--- config.mk ---
export PLATFORM = ihp-sg13g2
export DESIGN_NAME = hazard_stall_ctrl_flat
export DESIGN_NICKNAME = d
export VERILOG_FILES = /design/src/rtl/hazard_stall_ctrl_if.sv /design/src/rtl/hazard_stall_ctrl.sv /design/src/flat_wrapper.sv
export SDC_FILE = /design/constraint.sdc
export NUM_CORES = 1
export LEC_CHECK = 0
export ABC_AREA = 0
export BUFFER_PORTS_ARGS = -buffer_cell sg13g2_buf_2
export CAP_MARGIN = 20
export CORE_ASPECT_RATIO = 0.7
export CORE_MARGIN = 25
export CORE_UTILIZATION = 24
export CTS_BUF_LIST = sg13g2_buf_4 sg13g2_buf_8
export DETAILED_ROUTE_END_ITERATION = 8
export HOLD_SLACK_MARGIN = 0.02
export PLACE_DENSITY = 0.43
export SETUP_SLACK_MARGIN = 0.1
export SLEW_MARGIN = 10
export SYNTH_ARGS = -nofsm -noshare
export SYNTH_HDL_FRONTEND = slang
export SYNTH_SLANG_ARGS = --single-unit
--- constraint.sdc ---
create_clock -name clk -period 1.2 [get_ports clk]
set_input_delay 0.12 -clock clk [delete_from_list [all_inputs] [get_ports clk]]
set_output_delay 0.12 -clock clk [all_outputs]
set_load 0.02 [all_outputs]
--- src/rtl/hazard_stall_ctrl_if.sv ---
// Pipeline-side bundle for hazard_stall_ctrl: ID/EX/MEM hazard inputs and
// the stall, flush and mul/div sequencing outputs.
interface hazard_stall_ctrl_if #(
  parameter int CNT_W = 16
);
  logic [4:0]       IF_ID_Reg_Rs;
  logic [4:0]       IF_ID_Reg_Rt;
  logic             ID_Uses_Rt;
  logic             ID_Branch;
  logic             ID_Branch_Taken;
  logic             ID_Jump;
  logic             ID_MulDiv_Start;
  logic             ID_MulDiv_Op;
  logic             ID_Is_MFHILO;
  logic             ID_EX_MemRead;
  logic             ID_EX_RegWrite;
  logic [4:0]       ID_EX_Reg_Rt;
  logic [4:0]       ID_EX_Reg_Rd;
  logic             EX_MEM_MemRead;
  logic [4:0]       EX_MEM_Reg_Rd;
  logic             PC_Write;
  logic             IF_ID_Write;
  logic             ID_EX_Bubble;
  logic             IF_ID_Flush;
  logic             MD_Start;
  logic             MD_Busy;
  logic             MD_Done;
  logic [1:0]       State;
  logic [CNT_W-1:0] Stall_Count;

  // No valid/ready pair here: the pipeline advances in a cycle exactly when
  // PC_Write/IF_ID_Write are high; a stall holds PC and IF_ID and injects a
  // bubble into ID_EX in that same cycle, so stall and flush never overlap.
  modport master (
    output IF_ID_Reg_Rs, IF_ID_Reg_Rt, ID_Uses_Rt, ID_Branch, ID_Branch_Taken,
           ID_Jump, ID_MulDiv_Start, ID_MulDiv_Op, ID_Is_MFHILO,
           ID_EX_MemRead, ID_EX_RegWrite, ID_EX_Reg_Rt, ID_EX_Reg_Rd,
           EX_MEM_MemRead, EX_MEM_Reg_Rd,
    input  PC_Write, IF_ID_Write, ID_EX_Bubble, IF_ID_Flush, MD_Start,
           MD_Busy, MD_Done, State, Stall_Count
  );

  modport slave (
    input  IF_ID_Reg_Rs, IF_ID_Reg_Rt, ID_Uses_Rt, ID_Branch, ID_Branch_Taken,
           ID_Jump, ID_MulDiv_Start, ID_MulDiv_Op, ID_Is_MFHILO,
           ID_EX_MemRead, ID_EX_RegWrite, ID_EX_Reg_Rt, ID_EX_Reg_Rd,
           EX_MEM_MemRead, EX_MEM_Reg_Rd,
    output PC_Write, IF_ID_Write, ID_EX_Bubble, IF_ID_Flush, MD_Start,
           MD_Busy, MD_Done, State, Stall_Count
  );
endinterface

--- src/rtl/hazard_stall_ctrl.sv ---
// Hazard/stall sequencer for the 5-stage MIPS core: load-use, branch-in-ID
// operand and mul/div-busy stalls, plus the HI/LO latency counter.
module hazard_stall_ctrl #(
  parameter int MUL_LAT = 4,
  parameter int DIV_LAT = 32,
  parameter int CNT_W   = 16
) (
  input  logic                 clk,
  input  logic                 reset,
  hazard_stall_ctrl_if.slave   bus
);
  localparam int MAX_LAT = (MUL_LAT > DIV_LAT) ? MUL_LAT : DIV_LAT;
  localparam int MD_W    = $clog2(MAX_LAT + 1);

  typedef enum logic [1:0] {
    RUN     = 2'b00,
    HOLD    = 2'b01,
    MD_WAIT = 2'b10
  } state_t;

  state_t           state;
  logic [MD_W-1:0]  md_cnt;
  logic [CNT_W-1:0] stall_count;

  logic ex_rt_hit, ex_rd_hit, mem_rd_hit;
  logic load_use, br_haz, md_haz, stall;
  logic md_busy, md_start;

  // Writes to $0 are never real producers, so r == 0 never matches.
  function automatic logic src_match(input logic [4:0] r, input logic [4:0] rs,
                                     input logic [4:0] rt, input logic uses_rt);
    return (r != 5'd0) && ((r == rs) || (uses_rt && (r == rt)));
  endfunction

  assign ex_rt_hit  = src_match(bus.ID_EX_Reg_Rt, bus.IF_ID_Reg_Rs,
                                bus.IF_ID_Reg_Rt, bus.ID_Uses_Rt);
  assign ex_rd_hit  = src_match(bus.ID_EX_Reg_Rd, bus.IF_ID_Reg_Rs,
                                bus.IF_ID_Reg_Rt, bus.ID_Uses_Rt);
  assign mem_rd_hit = src_match(bus.EX_MEM_Reg_Rd, bus.IF_ID_Reg_Rs,
                                bus.IF_ID_Reg_Rt, bus.ID_Uses_Rt);

  assign md_busy  = (md_cnt != '0);
  assign load_use = bus.ID_EX_MemRead && ex_rt_hit;
  // Branches compare in ID, so an EX result or a MEM-stage load is too late.
  assign br_haz   = bus.ID_Branch &&
                    ((bus.ID_EX_RegWrite && ex_rd_hit) ||
                     (bus.EX_MEM_MemRead && mem_rd_hit));
  assign md_haz   = md_busy && (bus.ID_MulDiv_Start || bus.ID_Is_MFHILO);
  assign stall    = load_use || br_haz || md_haz;
  assign md_start = bus.ID_MulDiv_Start && !stall;

  assign bus.PC_Write     = !stall;
  assign bus.IF_ID_Write  = !stall;
  assign bus.ID_EX_Bubble = stall;
  assign bus.IF_ID_Flush  = !stall && (bus.ID_Jump ||
                                       (bus.ID_Branch && bus.ID_Branch_Taken));
  assign bus.MD_Start     = md_start;
  assign bus.MD_Busy      = md_busy;
  assign bus.MD_Done      = (md_cnt == MD_W'(1));
  assign bus.State        = state;
  assign bus.Stall_Count  = stall_count;

  // Counter holds remaining busy cycles; LAT..1 gives exactly LAT busy cycles.
  always_ff @(posedge clk or posedge reset) begin
    if (reset) begin
      md_cnt <= '0;
    end else if (md_start) begin
      md_cnt <= bus.ID_MulDiv_Op ? MD_W'(DIV_LAT) : MD_W'(MUL_LAT);
    end else if (md_busy) begin
      md_cnt <= md_cnt - MD_W'(1);
    end
  end

  always_ff @(posedge clk or posedge reset) begin
    if (reset) begin
      state <= RUN;
    end else if (md_haz) begin
      state <= MD_WAIT;
    end else if (load_use || br_haz) begin
      state <= HOLD;
    end else begin
      state <= RUN;
    end
  end

  always_ff @(posedge clk or posedge reset) begin
    if (reset) begin
      stall_count <= '0;
    end else if (stall && (stall_count != '1)) begin
      stall_count <= stall_count + CNT_W'(1);
    end
  end
endmodule

--- src/flat_wrapper.sv ---
// flat-port wrapper written by rule: the top's interface ports become plain ports
module hazard_stall_ctrl_flat 
#(
  parameter int MUL_LAT = 4,
  parameter int DIV_LAT = 32,
  parameter int CNT_W   = 16
)
  (clk, reset, bus_IF_ID_Reg_Rs, bus_IF_ID_Reg_Rt, bus_ID_Uses_Rt, bus_ID_Branch, bus_ID_Branch_Taken, bus_ID_Jump, bus_ID_MulDiv_Start, bus_ID_MulDiv_Op, bus_ID_Is_MFHILO, bus_ID_EX_MemRead, bus_ID_EX_RegWrite, bus_ID_EX_Reg_Rt, bus_ID_EX_Reg_Rd, bus_EX_MEM_MemRead, bus_EX_MEM_Reg_Rd, bus_PC_Write, bus_IF_ID_Write, bus_ID_EX_Bubble, bus_IF_ID_Flush, bus_MD_Start, bus_MD_Busy, bus_MD_Done, bus_State, bus_Stall_Count);
  hazard_stall_ctrl_if #(.CNT_W(CNT_W)) bus_i ();
  input  logic clk;
  input  logic reset;
  input wire logic [$bits(bus_i.IF_ID_Reg_Rs)-1:0] bus_IF_ID_Reg_Rs;
  input wire logic [$bits(bus_i.IF_ID_Reg_Rt)-1:0] bus_IF_ID_Reg_Rt;
  input wire logic [$bits(bus_i.ID_Uses_Rt)-1:0] bus_ID_Uses_Rt;
  input wire logic [$bits(bus_i.ID_Branch)-1:0] bus_ID_Branch;
  input wire logic [$bits(bus_i.ID_Branch_Taken)-1:0] bus_ID_Branch_Taken;
  input wire logic [$bits(bus_i.ID_Jump)-1:0] bus_ID_Jump;
  input wire logic [$bits(bus_i.ID_MulDiv_Start)-1:0] bus_ID_MulDiv_Start;
  input wire logic [$bits(bus_i.ID_MulDiv_Op)-1:0] bus_ID_MulDiv_Op;
  input wire logic [$bits(bus_i.ID_Is_MFHILO)-1:0] bus_ID_Is_MFHILO;
  input wire logic [$bits(bus_i.ID_EX_MemRead)-1:0] bus_ID_EX_MemRead;
  input wire logic [$bits(bus_i.ID_EX_RegWrite)-1:0] bus_ID_EX_RegWrite;
  input wire logic [$bits(bus_i.ID_EX_Reg_Rt)-1:0] bus_ID_EX_Reg_Rt;
  input wire logic [$bits(bus_i.ID_EX_Reg_Rd)-1:0] bus_ID_EX_Reg_Rd;
  input wire logic [$bits(bus_i.EX_MEM_MemRead)-1:0] bus_EX_MEM_MemRead;
  input wire logic [$bits(bus_i.EX_MEM_Reg_Rd)-1:0] bus_EX_MEM_Reg_Rd;
  output wire logic [$bits(bus_i.PC_Write)-1:0] bus_PC_Write;
  output wire logic [$bits(bus_i.IF_ID_Write)-1:0] bus_IF_ID_Write;
  output wire logic [$bits(bus_i.ID_EX_Bubble)-1:0] bus_ID_EX_Bubble;
  output wire logic [$bits(bus_i.IF_ID_Flush)-1:0] bus_IF_ID_Flush;
  output wire logic [$bits(bus_i.MD_Start)-1:0] bus_MD_Start;
  output wire logic [$bits(bus_i.MD_Busy)-1:0] bus_MD_Busy;
  output wire logic [$bits(bus_i.MD_Done)-1:0] bus_MD_Done;
  output wire logic [$bits(bus_i.State)-1:0] bus_State;
  output wire logic [$bits(bus_i.Stall_Count)-1:0] bus_Stall_Count;
  assign bus_i.IF_ID_Reg_Rs = bus_IF_ID_Reg_Rs;
  assign bus_i.IF_ID_Reg_Rt = bus_IF_ID_Reg_Rt;
  assign bus_i.ID_Uses_Rt = bus_ID_Uses_Rt;
  assign bus_i.ID_Branch = bus_ID_Branch;
  assign bus_i.ID_Branch_Taken = bus_ID_Branch_Taken;
  assign bus_i.ID_Jump = bus_ID_Jump;
  assign bus_i.ID_MulDiv_Start = bus_ID_MulDiv_Start;
  assign bus_i.ID_MulDiv_Op = bus_ID_MulDiv_Op;
  assign bus_i.ID_Is_MFHILO = bus_ID_Is_MFHILO;
  assign bus_i.ID_EX_MemRead = bus_ID_EX_MemRead;
  assign bus_i.ID_EX_RegWrite = bus_ID_EX_RegWrite;
  assign bus_i.ID_EX_Reg_Rt = bus_ID_EX_Reg_Rt;
  assign bus_i.ID_EX_Reg_Rd = bus_ID_EX_Reg_Rd;
  assign bus_i.EX_MEM_MemRead = bus_EX_MEM_MemRead;
  assign bus_i.EX_MEM_Reg_Rd = bus_EX_MEM_Reg_Rd;
  assign bus_PC_Write = bus_i.PC_Write;
  assign bus_IF_ID_Write = bus_i.IF_ID_Write;
  assign bus_ID_EX_Bubble = bus_i.ID_EX_Bubble;
  assign bus_IF_ID_Flush = bus_i.IF_ID_Flush;
  assign bus_MD_Start = bus_i.MD_Start;
  assign bus_MD_Busy = bus_i.MD_Busy;
  assign bus_MD_Done = bus_i.MD_Done;
  assign bus_State = bus_i.State;
  assign bus_Stall_Count = bus_i.Stall_Count;
  hazard_stall_ctrl #(.MUL_LAT(MUL_LAT), .DIV_LAT(DIV_LAT), .CNT_W(CNT_W)) u_core (.clk(clk), .reset(reset), .bus(bus_i));
endmodule
# --- After elaboration in Yosys (flattened, before gate mapping) ---
# Index checks and enable logic that the tools add are counted.
totals:
  ff_bits: 24
  in_bits: 37
  output_inout_bits: 25
  word_cells: 47
classes:
  add_sub_neg: 2
  eq_ne: 8
  mux: 5
  n_reduce_logical: 29
op_table:
  columns: ["op", "count"]
  rows:
  - ["$eq A5 B5 Y1", 6]
  - ["$mux W6", 3]
  - ["$add A16 B1 Y16 const B", 1]
  - ["$ne A16 B16 Y1 const B", 1]
  - ["$logic_and A1 B1 Y1", 15]
  - ["$reduce_bool A5 Y1", 3]
  - ["$logic_or A1 B1 Y1", 8]
  - ["$eq A6 B1 Y1 const B", 1]
  - ["$reduce_bool A6 Y1", 1]
  - ["$sub A6 B1 Y6 const B", 1]
  - ["$mux W2", 1]
  - ["$reduce_bool A2 Y1", 1]
  - ["$logic_not A1 Y1", 1]
  - ["$mux W1", 1]

# --- Depth between registers and ports, before layout ---
# Gate-level depths: netlist of the first run.
logic_depth:
  ltp_word: 12
  mapped_depth: 9
  mapped_depth_nobuf: 8

# --- Worst setup path after synthesis of the first run ---
# No wires, ideal clock.
synth_timing:
  kind: "register to register"
  start: "reg u_core.md_cnt[2]"
  end: "reg u_core.stall_count[14] (netlist: u_core.bus.Stall_Count[14])"
  setup_time_ns: 0.122
  t_arrival_ns: 1.162
  required_ns: 1.078
  path_slack_ns: -0.084
  stages_incl_launch_ff: 10
  path_buffers: 2
  synth_period_minus_slack_ns: 1.284
  cell_sequence: "dfrbpq_1 -> nor4_2 -> nand2_2 -> o21ai_1 -> o21ai_1 -> or3_1 -> buf_8 -> buf_16 -> nand3_1 -> mux2_1"
synth_between:
  elab_chain_len: 4
synth_rtl:
  columns: ["item", "line", "text"]
  rows:
  - ["start, declared", "hazard_stall_ctrl.sv:22", "logic [MD_W-1:0] md_cnt;"]
  - ["start signal, assigned", "hazard_stall_ctrl.sv:68", "md_cnt <= bus.ID_MulDiv_Op ? MD_W'(DIV_LAT) : MD_W'(MUL_LAT);"]
  - ["start signal, assigned", "hazard_stall_ctrl.sv:70", "md_cnt <= md_cnt - MD_W'(1);"]
  - ["$reduce_bool A6 Y1", "hazard_stall_ctrl.sv:42", "assign md_busy = (md_cnt != '0);"]
  - ["named net bus_MD_Busy", "flat_wrapper.sv:32", "output wire logic [$bits(bus_i.MD_Busy)-1:0] bus_MD_Busy;"]
  - ["$logic_and A1 B1 Y1", "hazard_stall_ctrl.sv:48", "assign md_haz = md_busy && (bus.ID_MulDiv_Start || bus.ID_Is_MFHILO);"]
  - ["$logic_or A1 B1 Y1", "hazard_stall_ctrl.sv:49", "assign stall = load_use || br_haz || md_haz;"]
  - ["$logic_and A1 B1 Y1", "hazard_stall_ctrl.sv:89", "end else if (stall && (stall_count != '1)) begin"]
  - ["end signal, assigned", "hazard_stall_ctrl.sv:90", "stall_count <= stall_count + CNT_W'(1);"]
  - ["end, declared", "hazard_stall_ctrl.sv:23", "logic [CNT_W-1:0] stall_count;"]
# The timed path passes the listed nets, and every way through them passes these cells.
# A chain may end at the register's enable or synchronous reset.

# --- Worst setup path after layout of the first run ---
layout_timing:
  start: "reg u_core.md_cnt[3]"
  end: "out bus_MD_Done"
layout_between:
  elab_chain_len: 1
layout_rtl:
  columns: ["item", "line", "text"]
  rows:
  - ["$eq A6 B1 Y1", "hazard_stall_ctrl.sv:59", "assign bus.MD_Done = (md_cnt == MD_W'(1));"]
  - ["end, declared", "flat_wrapper.sv:33", "output wire logic [$bits(bus_i.MD_Done)-1:0] bus_MD_Done;"]
# Every way passes these cells.

==> reports/summary.txt, run 1 <==
Die width = 180 µm
Pwr/cell area = 713 nW/µm²
Post-synth top area share = 0.412
Share of cells above drive strength 1 = 0.349
#FFs+latches synth = 24
Min-Delay Path Class = input port to flip-flop
Initial antenna violation count = 0
Slew Viols, Final = 0
GRT overflow = 0
Clock Tree Root = buf_4
Synth Warn # = 1
Drt drc = 0
Post-synth top cells = xor2_1, dfrbpq_1, xnor2_1
Post-CTS Hold Buffers = 0
Hpwl dp = 6.16 mm
Clock buffer count from CTS = 5
Clock slew at the register clock pins of the worst setup and hold paths = 0.05 ns
XOR/XNOR Fraction of Synth Area = 0.203
Simple-Gate Fraction of Synth Area = 0.240
Clock buffer depth = 2
Tcrit/Tclk final = 1.20
Worst Skew = 0.00532 ns
Initial DRC count = 57
Syn avg cell area = 17.1 µm²
ANT nets after route = 0
Fmax = 693 MHz
Post-synth top flop = dfrbpq_1
Via Count = 1473
Number of top-level pins = 62
Vias in the first global route = 1685
Routed WL = 7.46 mm
All-Layer GR Usage = 0.0395
Initial Util = 0.253
Setup_tns = -2.28 ns
Syn nets = 204
Status = finished with violations
Post-Synthesis Cell Area = 2860 µm²
Tmin final = 1.44 ns
Post-DR vias/cell = 4.89
Final worst setup slack = -0.243 ns
Final nets = 337
Lkg Pwr = 464 nW
IO Port Bufs = 61
Filler cells = 747
Site Rows = 23
Max Cap Viol = 0
Critical Path RT = 1.08 ns
Startpoint types = flip-flop
Post-DP Area = 3740 µm²
CP Capture Type = output pin
Mapped Cells = 167
Final design instance area without fill = 4200 µm²
Final Instance Count excl. Fillers = 301
Relative slew margins = 0.924
Sequential area share after synthesis = 0.412
H-tree depth = 2
CTS tree = done
Skew-Pair Late Insertion Delay = 0.20 ns
Post-synthesis cell type count = 31
Metal2 GRT Util = 0.0928
Largest net degree at the start of global routing = 9
Post-synthesis mux area share = 0.0127
Top-count cell post-synth = xor2_1
WL/cell = 24.8 µm
Die area = 25500 µm²
Synth top area cells = dfrbpq_1, xor2_1, xnor2_1
Well Taps = 0
CP Max Fanout = 2
Grt peak-use layer = Metal2
Metal3 usage = 0.0680
Compound-Gate Fraction of Synth Area = 0.0768
First-pass GRT wire length = 11.2 mm
Die height = 141 µm
Yosys top cell by area = dfrbpq_1
Antenna diode count = 0
Worst Path Arrival = 1.32 ns
Largest family of logic cells by synthesized area = simple AND/OR/NAND/NOR gates
Final Hold Viols = 0
Max VDD drop = 0.0220 V
Place WS = -0.192 ns
Max-fanout violation count = 0
Core region area = 11300 µm²
Worst setup path class = flip-flop to output pin
Placed cells = 277
Grt Metal4 use = 0
Unrepaired setup endpoints after global routing = yes
Final number of setup-violating endpoints = 23
Area delta synth->final = 47.1%
# clock sinks = 24
DRT Pass-1 Iters = 4
Worst-margin pin slew = 0.190 ns
Violated checks = negative setup slack
Placer Congestion = 0.507
Final core occ = 0.373
-- worst max-delay path, cell delays in order, from the launching register on --
cell	delay [ns]
dfrbpq_2	0.20
nor4_2	0.17
buf_1	0.11
buf_1	0.08
buf_1	0.07
buf_1	0.07
buf_1	0.07
buf_1	0.06
buf_1	0.06
buf_2	0.07
and2_1	0.10
buf_8	0.08
-- metrics by stage --
| stage | hold slack [ns] | total power [mW] |
|---|---|---|
| after floorplan | 0.239 | 2.08 |
| after global placement | 0.290 | 2.48 |
| after detailed placement | 0.295 | 2.47 |
| after CTS | 0.117 | 3.01 |
| after global routing | 0.115 | 3.19 |
| final | 0.121 | 3.00 |
-- per-layer routing --
layer | up-vias | wire length [µm]
Metal4 | 0 | 19
Metal1 | 866 | -
Metal2 | 603 | 3940
Metal5 | - | 0
Metal3 | 4 | 3500
-- registers in the layout (all words and copies together), names as in the netlist --
signal / cells
u_core.bus.Stall_Count: 16
u_core.bus.State: 2
u_core.md_cnt: 6
-- logic make-up (layout without fill, tap and decap cells) --
family                 count (synthesis)  in the layout
AND/OR/NAND/NOR                       65             65
XOR/XNOR                              40             40
flip-flops                            24             24
AO/OA/AOI/OAI                         22             22
buffers and inverters                 14            148
multiplexers                           2              2
-- path summary, 6_finish.rpt --
kind,slack (ns),from,end,depth (start not counted)
worst max-delay path,-0.24,u_core.md_cnt[3],bus_MD_Done,11
worst min-delay path,0.12,bus_ID_MulDiv_Op,u_core.md_cnt[5],3
worst max register to register,-0.15,u_core.md_cnt[3],u_core.bus.Stall_Count[8],12
worst min register to register,0.30,u_core.bus.Stall_Count[13],u_core.bus.Stall_Count[13],1
max in group asynchronous,0.70,reset,u_core.bus.Stall_Count[2],3
min in group asynchronous,0.28,reset,u_core.bus.Stall_Count[15],2
-- repair_timing --
item | in CTS | in global routing
setup endpoints to repair | 23 | 26
resized for setup | 22 | 5
pin swaps | 12 | 5
setup buffers | 15 | 1
-- report_power, final --
group          switching [mW]  internal, mW
registers              0.0903          1.43
logic                   0.530         0.593
clock network           0.192         0.162
total                   0.812          2.18
-- layout by cell type (no fill, tap or decap), types with 6 or more instances in the layout --
| cell | synthesis | layout |
|---|---|---|
| a21oi_2 | 2 | 6 |
| buf_1 | 1 | 54 |
| buf_2 | 0 | 61 |
| buf_4 | 0 | 6 |
| buf_8 | 2 | 13 |
| dfrbpq_1 | 24 | 18 |
| dfrbpq_2 | 0 | 6 |
| inv_1 | 7 | 10 |
| nand3_1 | 12 | 12 |
| nand4_1 | 7 | 7 |
| nor2_1 | 9 | 7 |
| o21ai_1 | 8 | 8 |
| xnor2_1 | 13 | 13 |
| xor2_1 | 27 | 27 |
-- layout make-up --
cell class              instances  area [µm²]  area share
multi-input cells             129        1550       0.369
repair buffers                130        1310       0.312
flip-flops and latches         24        1190       0.283
clock buffers                   5        72.6      0.0173
inverters                      10        63.5      0.0151
clock inverters                 3        16.3     0.00389
Power figures use the tool's default switching activity.
==> inputs of run 2 (changes only) <==
--- a/config.mk
+++ b/config.mk
@@ -14,7 +14,7 @@
 export CTS_BUF_LIST = sg13g2_buf_4 sg13g2_buf_8
 export DETAILED_ROUTE_END_ITERATION = 8
 export HOLD_SLACK_MARGIN = 0.02
-export PLACE_DENSITY = 0.43
+export PLACE_DENSITY = 0.41
 export SETUP_SLACK_MARGIN = 0.1
 export SLEW_MARGIN = 10
 export SYNTH_ARGS = -nofsm -noshare
==> constraint.sdc (replaced) <==
create_clock -name clk -period 1.7 [get_ports clk]
set_input_delay 0.17 -clock clk [delete_from_list [all_inputs] [get_ports clk]]
set_output_delay 0.17 -clock clk [all_outputs]
set_load 0.02 [all_outputs]
==> reports/summary.txt, run 2 (same netlist as run 1, synthesis figures left out) <==
H-tree depth = 2
Relative slew margins = 0.910
Worst path max stage delay = 0.21 ns
Die height = 141 µm
CP Capture Type = output pin
Clock buffer count from CTS = 5
Hold Worst Slack = 0.193 ns
Max Cap Viol = 0
Initial DRC count = 42
Unrepaired setup endpoints after global routing = yes
Well Taps = 0
Worst path slowest cell = dfrbpq_1
Final Hold Viols = 0
CTS tree = done
Fmax = 674 MHz
Most frequent cells in the layout = buf_2, xor2_1, dfrbpq_1
Startpoint types = flip-flop
Drt drc = 0
# clock sinks = 24
Die width = 180 µm
R2R cell count = 10
Antenna diode count = 0
Share of cells above drive strength 1 = 0.332
Worst setup path class = flip-flop to output pin
Vias in the first global route = 1540
Pwr/cell area = 536 nW/µm²
Skew-Pair Late Insertion Delay = 0.19 ns
Status = finished, final reports clean
Setup_tns = 0 ns
Area delta synth->final = 22.9%
Initial antenna violation count = 0
CP bufs+invs = 2
Initial Util = 0.253
Worst Path Arrival = 1.31 ns
Core region area = 11300 µm²
IO Port Bufs = 61
Hpwl dp = 5.93 mm
WHS Path Cells = 3
Placed cells = 232
Hold_sp = bus_ID_MulDiv_Op
Max VDD drop = 0.00451 V
Register area = 1180 µm²
Multi-input gate area = 1520 µm²
Max-fanout violation count = 0
Leading cell type in the layout, fill and taps excluded = buf_2
CP top delay family = simple AND/OR/NAND/NOR gates
Critical Path RT = 1.53 ns
Worst-path cell chain = nor4_2 > nand2_2 > o21ai_1 > o21ai_1 > or3_2 > buf_1 > nor2_1 > buf_2
Filler cells = 775
Slew Viols, Final = 0
Cell repeated most along the worst path = o21ai_1
Worst Skew = 0.00155 ns
Final nets = 280
Placer Congestion = 0.480
ANT nets after route = 0
Lkg Pwr = 497 nW
Hold Path Sink = u_core.md_cnt[5]
Via Count = 1373
Number of flip-flops under the largest register name = 16
First-pass GRT wire length = 10.5 mm
Tmin final = 1.48 ns
R2R Path End = u_core.bus.Stall_Count[8]
Clock slew at the register clock pins of the worst setup and hold paths = 0.05 ns
Tcrit/Tclk final = 0.872
WL/cell = 28.8 µm
CP Max Fanout = 3
All-Layer GR Usage = 0.0374
Worst-margin pin slew = 0.226 ns
GRT overflow = 0
Min-Delay Path Class = input port to flip-flop
Clock buffer depth = 2
Site Rows = 23
Post-DR vias/cell = 5.70
Clock Tree Root = buf_4
R2r setup slk = 0.25 ns
R2R Path Start = u_core.md_cnt[2]
Final number of setup-violating endpoints = 0
Number of top-level pins = 62
DRT Pass-1 Iters = 2
Largest net degree at the start of global routing = 9
Routed WL = 6.94 mm
Final Instance Count excl. Fillers = 241
Post-CTS Hold Buffers = 0
Die area = 25500 µm²
[run 2: how the worst max path moves through the flow]
stage / startpoint / endpoint / cells past startpoint
floorplan: u_core.md_cnt[2] / bus_IF_ID_Flush / 8
global placement: bus_IF_ID_Reg_Rt[0] / u_core.bus.Stall_Count[8] / 10
detailed placement: bus_IF_ID_Reg_Rt[0] / u_core.bus.Stall_Count[8] / 10
CTS: u_core.md_cnt[2] / bus_MD_Start / 8
global route: u_core.md_cnt[2] / bus_MD_Start / 8
finish: u_core.md_cnt[2] / bus_MD_Start / 8
[run 2: routing by layer]
metal	GRT usage	wire (µm)
Metal2	0.0860	3610
Metal3	0.0660	3310
Metal4	0	13
Metal5	0	0
[run 2: power breakdown]
group          switching (mW)  internal (mW)
combinational           0.280          0.264
sequential              0.109          0.997
clock                   0.123          0.109
[run 2: tightest hold or removal path, cell delays in order]
cell and delay, ns:
buf_2 0.06, nand2_1 0.06, o21ai_1 0.06
[run 2: final cells by class]
type,instances,area share
Clock buffer,5,0.0207
Inverter,10,0.0181
Multi-Input combinational cell,129,0.434
Sequential cell,24,0.335
Timing Repair Buffer,73,0.193
[run 2: what timing repair did]
| action | in CTS | in global routing |
|---|---|---|
| setup buffers | 2 | 2 |
| pin swaps | 2 | 2 |
| gates resized for setup | 1 | 3 |
| endpoints found under the setup margin | 4 | 5 |
| endpoints found under the hold margin | 0 | 0 |
[run 2: through the flow]
step                power (mW)  utilization  worst slack (ns)  area [µm²]
finish                    1.88        0.312             0.217        3510
global route              1.99        0.312            0.0632        3510
CTS                       1.88        0.307             0.113        3460
detailed placement        1.65        0.299            0.0937        3370
global placement          1.65        0.299            0.0931        3370
floorplan                 1.45            -             0.392        2860
==> inputs of run 3 (changes only) <==
--- a/config.mk
+++ b/config.mk
@@ -6,7 +6,7 @@
 export NUM_CORES = 1
 export LEC_CHECK = 0
 export ABC_AREA = 0
-export BUFFER_PORTS_ARGS = -buffer_cell sg13g2_buf_2
+export BUFFER_PORTS_ARGS = -buffer_cell sg13g2_buf_1
 export CAP_MARGIN = 20
 export CORE_ASPECT_RATIO = 0.7
 export CORE_MARGIN = 25
==> reports/summary.txt, run 3 (same netlist as run 1, synthesis figures left out) <==
Status = finished, final reports clean
Share of cells above drive strength 1 = 0.113
Unrepaired setup endpoints after global routing = yes
Relative slew margins = 0.905
Die height = 141 µm
First-pass GRT wire length = 10.6 mm
All-Layer GR Usage = 0.0378
Fmax = 679 MHz
Hold_sp = bus_ID_MulDiv_Op
R2R cell count = 6
WL/cell = 28.5 µm
R2R Path Start = u_core.bus.Stall_Count[2]
Tcrit/Tclk final = 0.867
Leading cell type in the layout, fill and taps excluded = buf_1
Max-fanout violation count = 0
Hpwl dp = 5.98 mm
Setup crit end = bus_IF_ID_Flush
Die width = 180 µm
Final number of setup-violating endpoints = 0
Final nets = 287
# clock sinks = 24
Placer Congestion = 0.485
Worst setup path class = flip-flop to output pin
Number of flip-flops under the largest register name = 16
Critical Path RT = 1.53 ns
DRT Pass-1 Iters = 4
Final core occ = 0.310
CP Max Fanout = 6
Core region area = 11300 µm²
Clock slew at the register clock pins of the worst setup and hold paths = 0.05 ns
Area delta synth->final = 22.3%
IO Port Bufs = 61
Slew Viols, Final = 0
R2r setup slk = 0.33 ns
Worst Skew = 0.00364 ns
CTS tree = done
Largest net degree at the start of global routing = 9
Site Rows = 23
Start point of the critical path = u_core.md_cnt[3]
Routed WL = 7.07 mm
Initial antenna violation count = 0
GRT overflow = 0
Number of top-level pins = 62
Worst Path Arrival = 1.30 ns
Die area = 25500 µm²
Startpoint types = flip-flop
Pwr/cell area = 543 nW/µm²
Filler cells = 764
Vias in the first global route = 1523
Tmin final = 1.47 ns
Max VDD drop = 0.00408 V
Clock buffer depth = 2
Drt drc = 0
Skew-Pair Late Insertion Delay = 0.19 ns
Worst-margin pin slew = 0.239 ns
Max Cap Viol = 0
Initial DRC count = 47
Initial Util = 0.253
Lkg Pwr = 498 nW
Min-Delay Path Class = input port to flip-flop
Post-DR vias/cell = 5.53
Antenna diode count = 0
Via Count = 1372
CP Capture Type = output pin
Well Taps = 0
Final Hold Viols = 0
H-tree depth = 2
Clock Tree Root = buf_4
Clock buffer count from CTS = 5
ANT nets after route = 0
R2R Path End = u_core.bus.Stall_Count[10]
Most frequent cells in the layout = buf_1, xor2_1, dfrbpq_1
Setup_tns = 0 ns
Post-CTS Hold Buffers = 0
run 3: cell types whose count changed in the layout (fill, tap and decap cells not counted):
cell / previous run / this run
buf_1: 11 / 74
buf_2: 59 / 2
buf_4: 6 / 5
buf_8: 2 / 4
dfrbpq_1: 24 / 21
dfrbpq_2: 0 / 3
nor2_1: 9 / 8
nor2_2: 2 / 3
run 3: metal layers:
layer / part of all wire / wire, µm / global-route usage / vias to the layer above
Metal1: - / - / - / 760
Metal2: 0.52 / 3680 / 0.0889 / 602
Metal3: 0.47 / 3320 / 0.0650 / 10
Metal4: 0.0091 / 64 / 0 / 0
Metal5: 0 / 0 / 0 / -
run 3: where the power goes:
group,internal [mW],switching (mW)
Clock,0.109,0.125
Sequential,1.00,0.108
Combinational,0.255,0.296
run 3: critical path, stage by stage (launching register included):
cell and delay, ns:
dfrbpq_2 0.20, nor4_2 0.17, nand2_2 0.08, o21ai_1 0.08, o21ai_1 0.08, or3_2 0.23
buf_8 0.10, nor2_1 0.07, buf_2 0.11
run 3: layout make-up:
cell class / count / area, µm² / area share
inverter: 10 / 63.5 / 0.0182
clock buffer: 5 / 72.6 / 0.0208
sequential: 24 / 1180 / 0.338
timing repair buffer: 80 / 650 / 0.186
multi-input combinational: 129 / 1530 / 0.437
run 3: worst min path at each step:
stage | endpoint | cells past startpoint
3_5_place_dp | u_core.md_cnt[0] | 1
6_report | u_core.md_cnt[5] | 3
3_3_place_gp | u_core.bus.Stall_Count[13] | 1
4_1_cts | u_core.md_cnt[5] | 3
5_1_grt | u_core.md_cnt[5] | 3
2_1_floorplan | u_core.md_cnt[0] | 1
run 3: what timing repair did:
action	4_1_cts	5_1_grt
endpoints found under the setup margin	2	5
setup buffers	1	10
pin swaps	1	3
resized for setup	2	15
hold endpoints to repair	0	0
run 3: per-stage QoR:
stage / hold WS [ns] / total power, mW / cells / worst slack [ns] / instance area, µm²
CTS: 0.184 / 1.85 / 238 / 0.114 / 3340
finish: 0.198 / 1.90 / 248 / 0.227 / 3490
global placement: 0.286 / 1.62 / 232 / 0.146 / 3260
floorplan: 0.260 / 1.45 / 167 / 0.392 / 2860
global route: 0.214 / 2.01 / 248 / 0.0864 / 3490
detailed placement: 0.283 / 1.61 / 232 / 0.135 / 3260
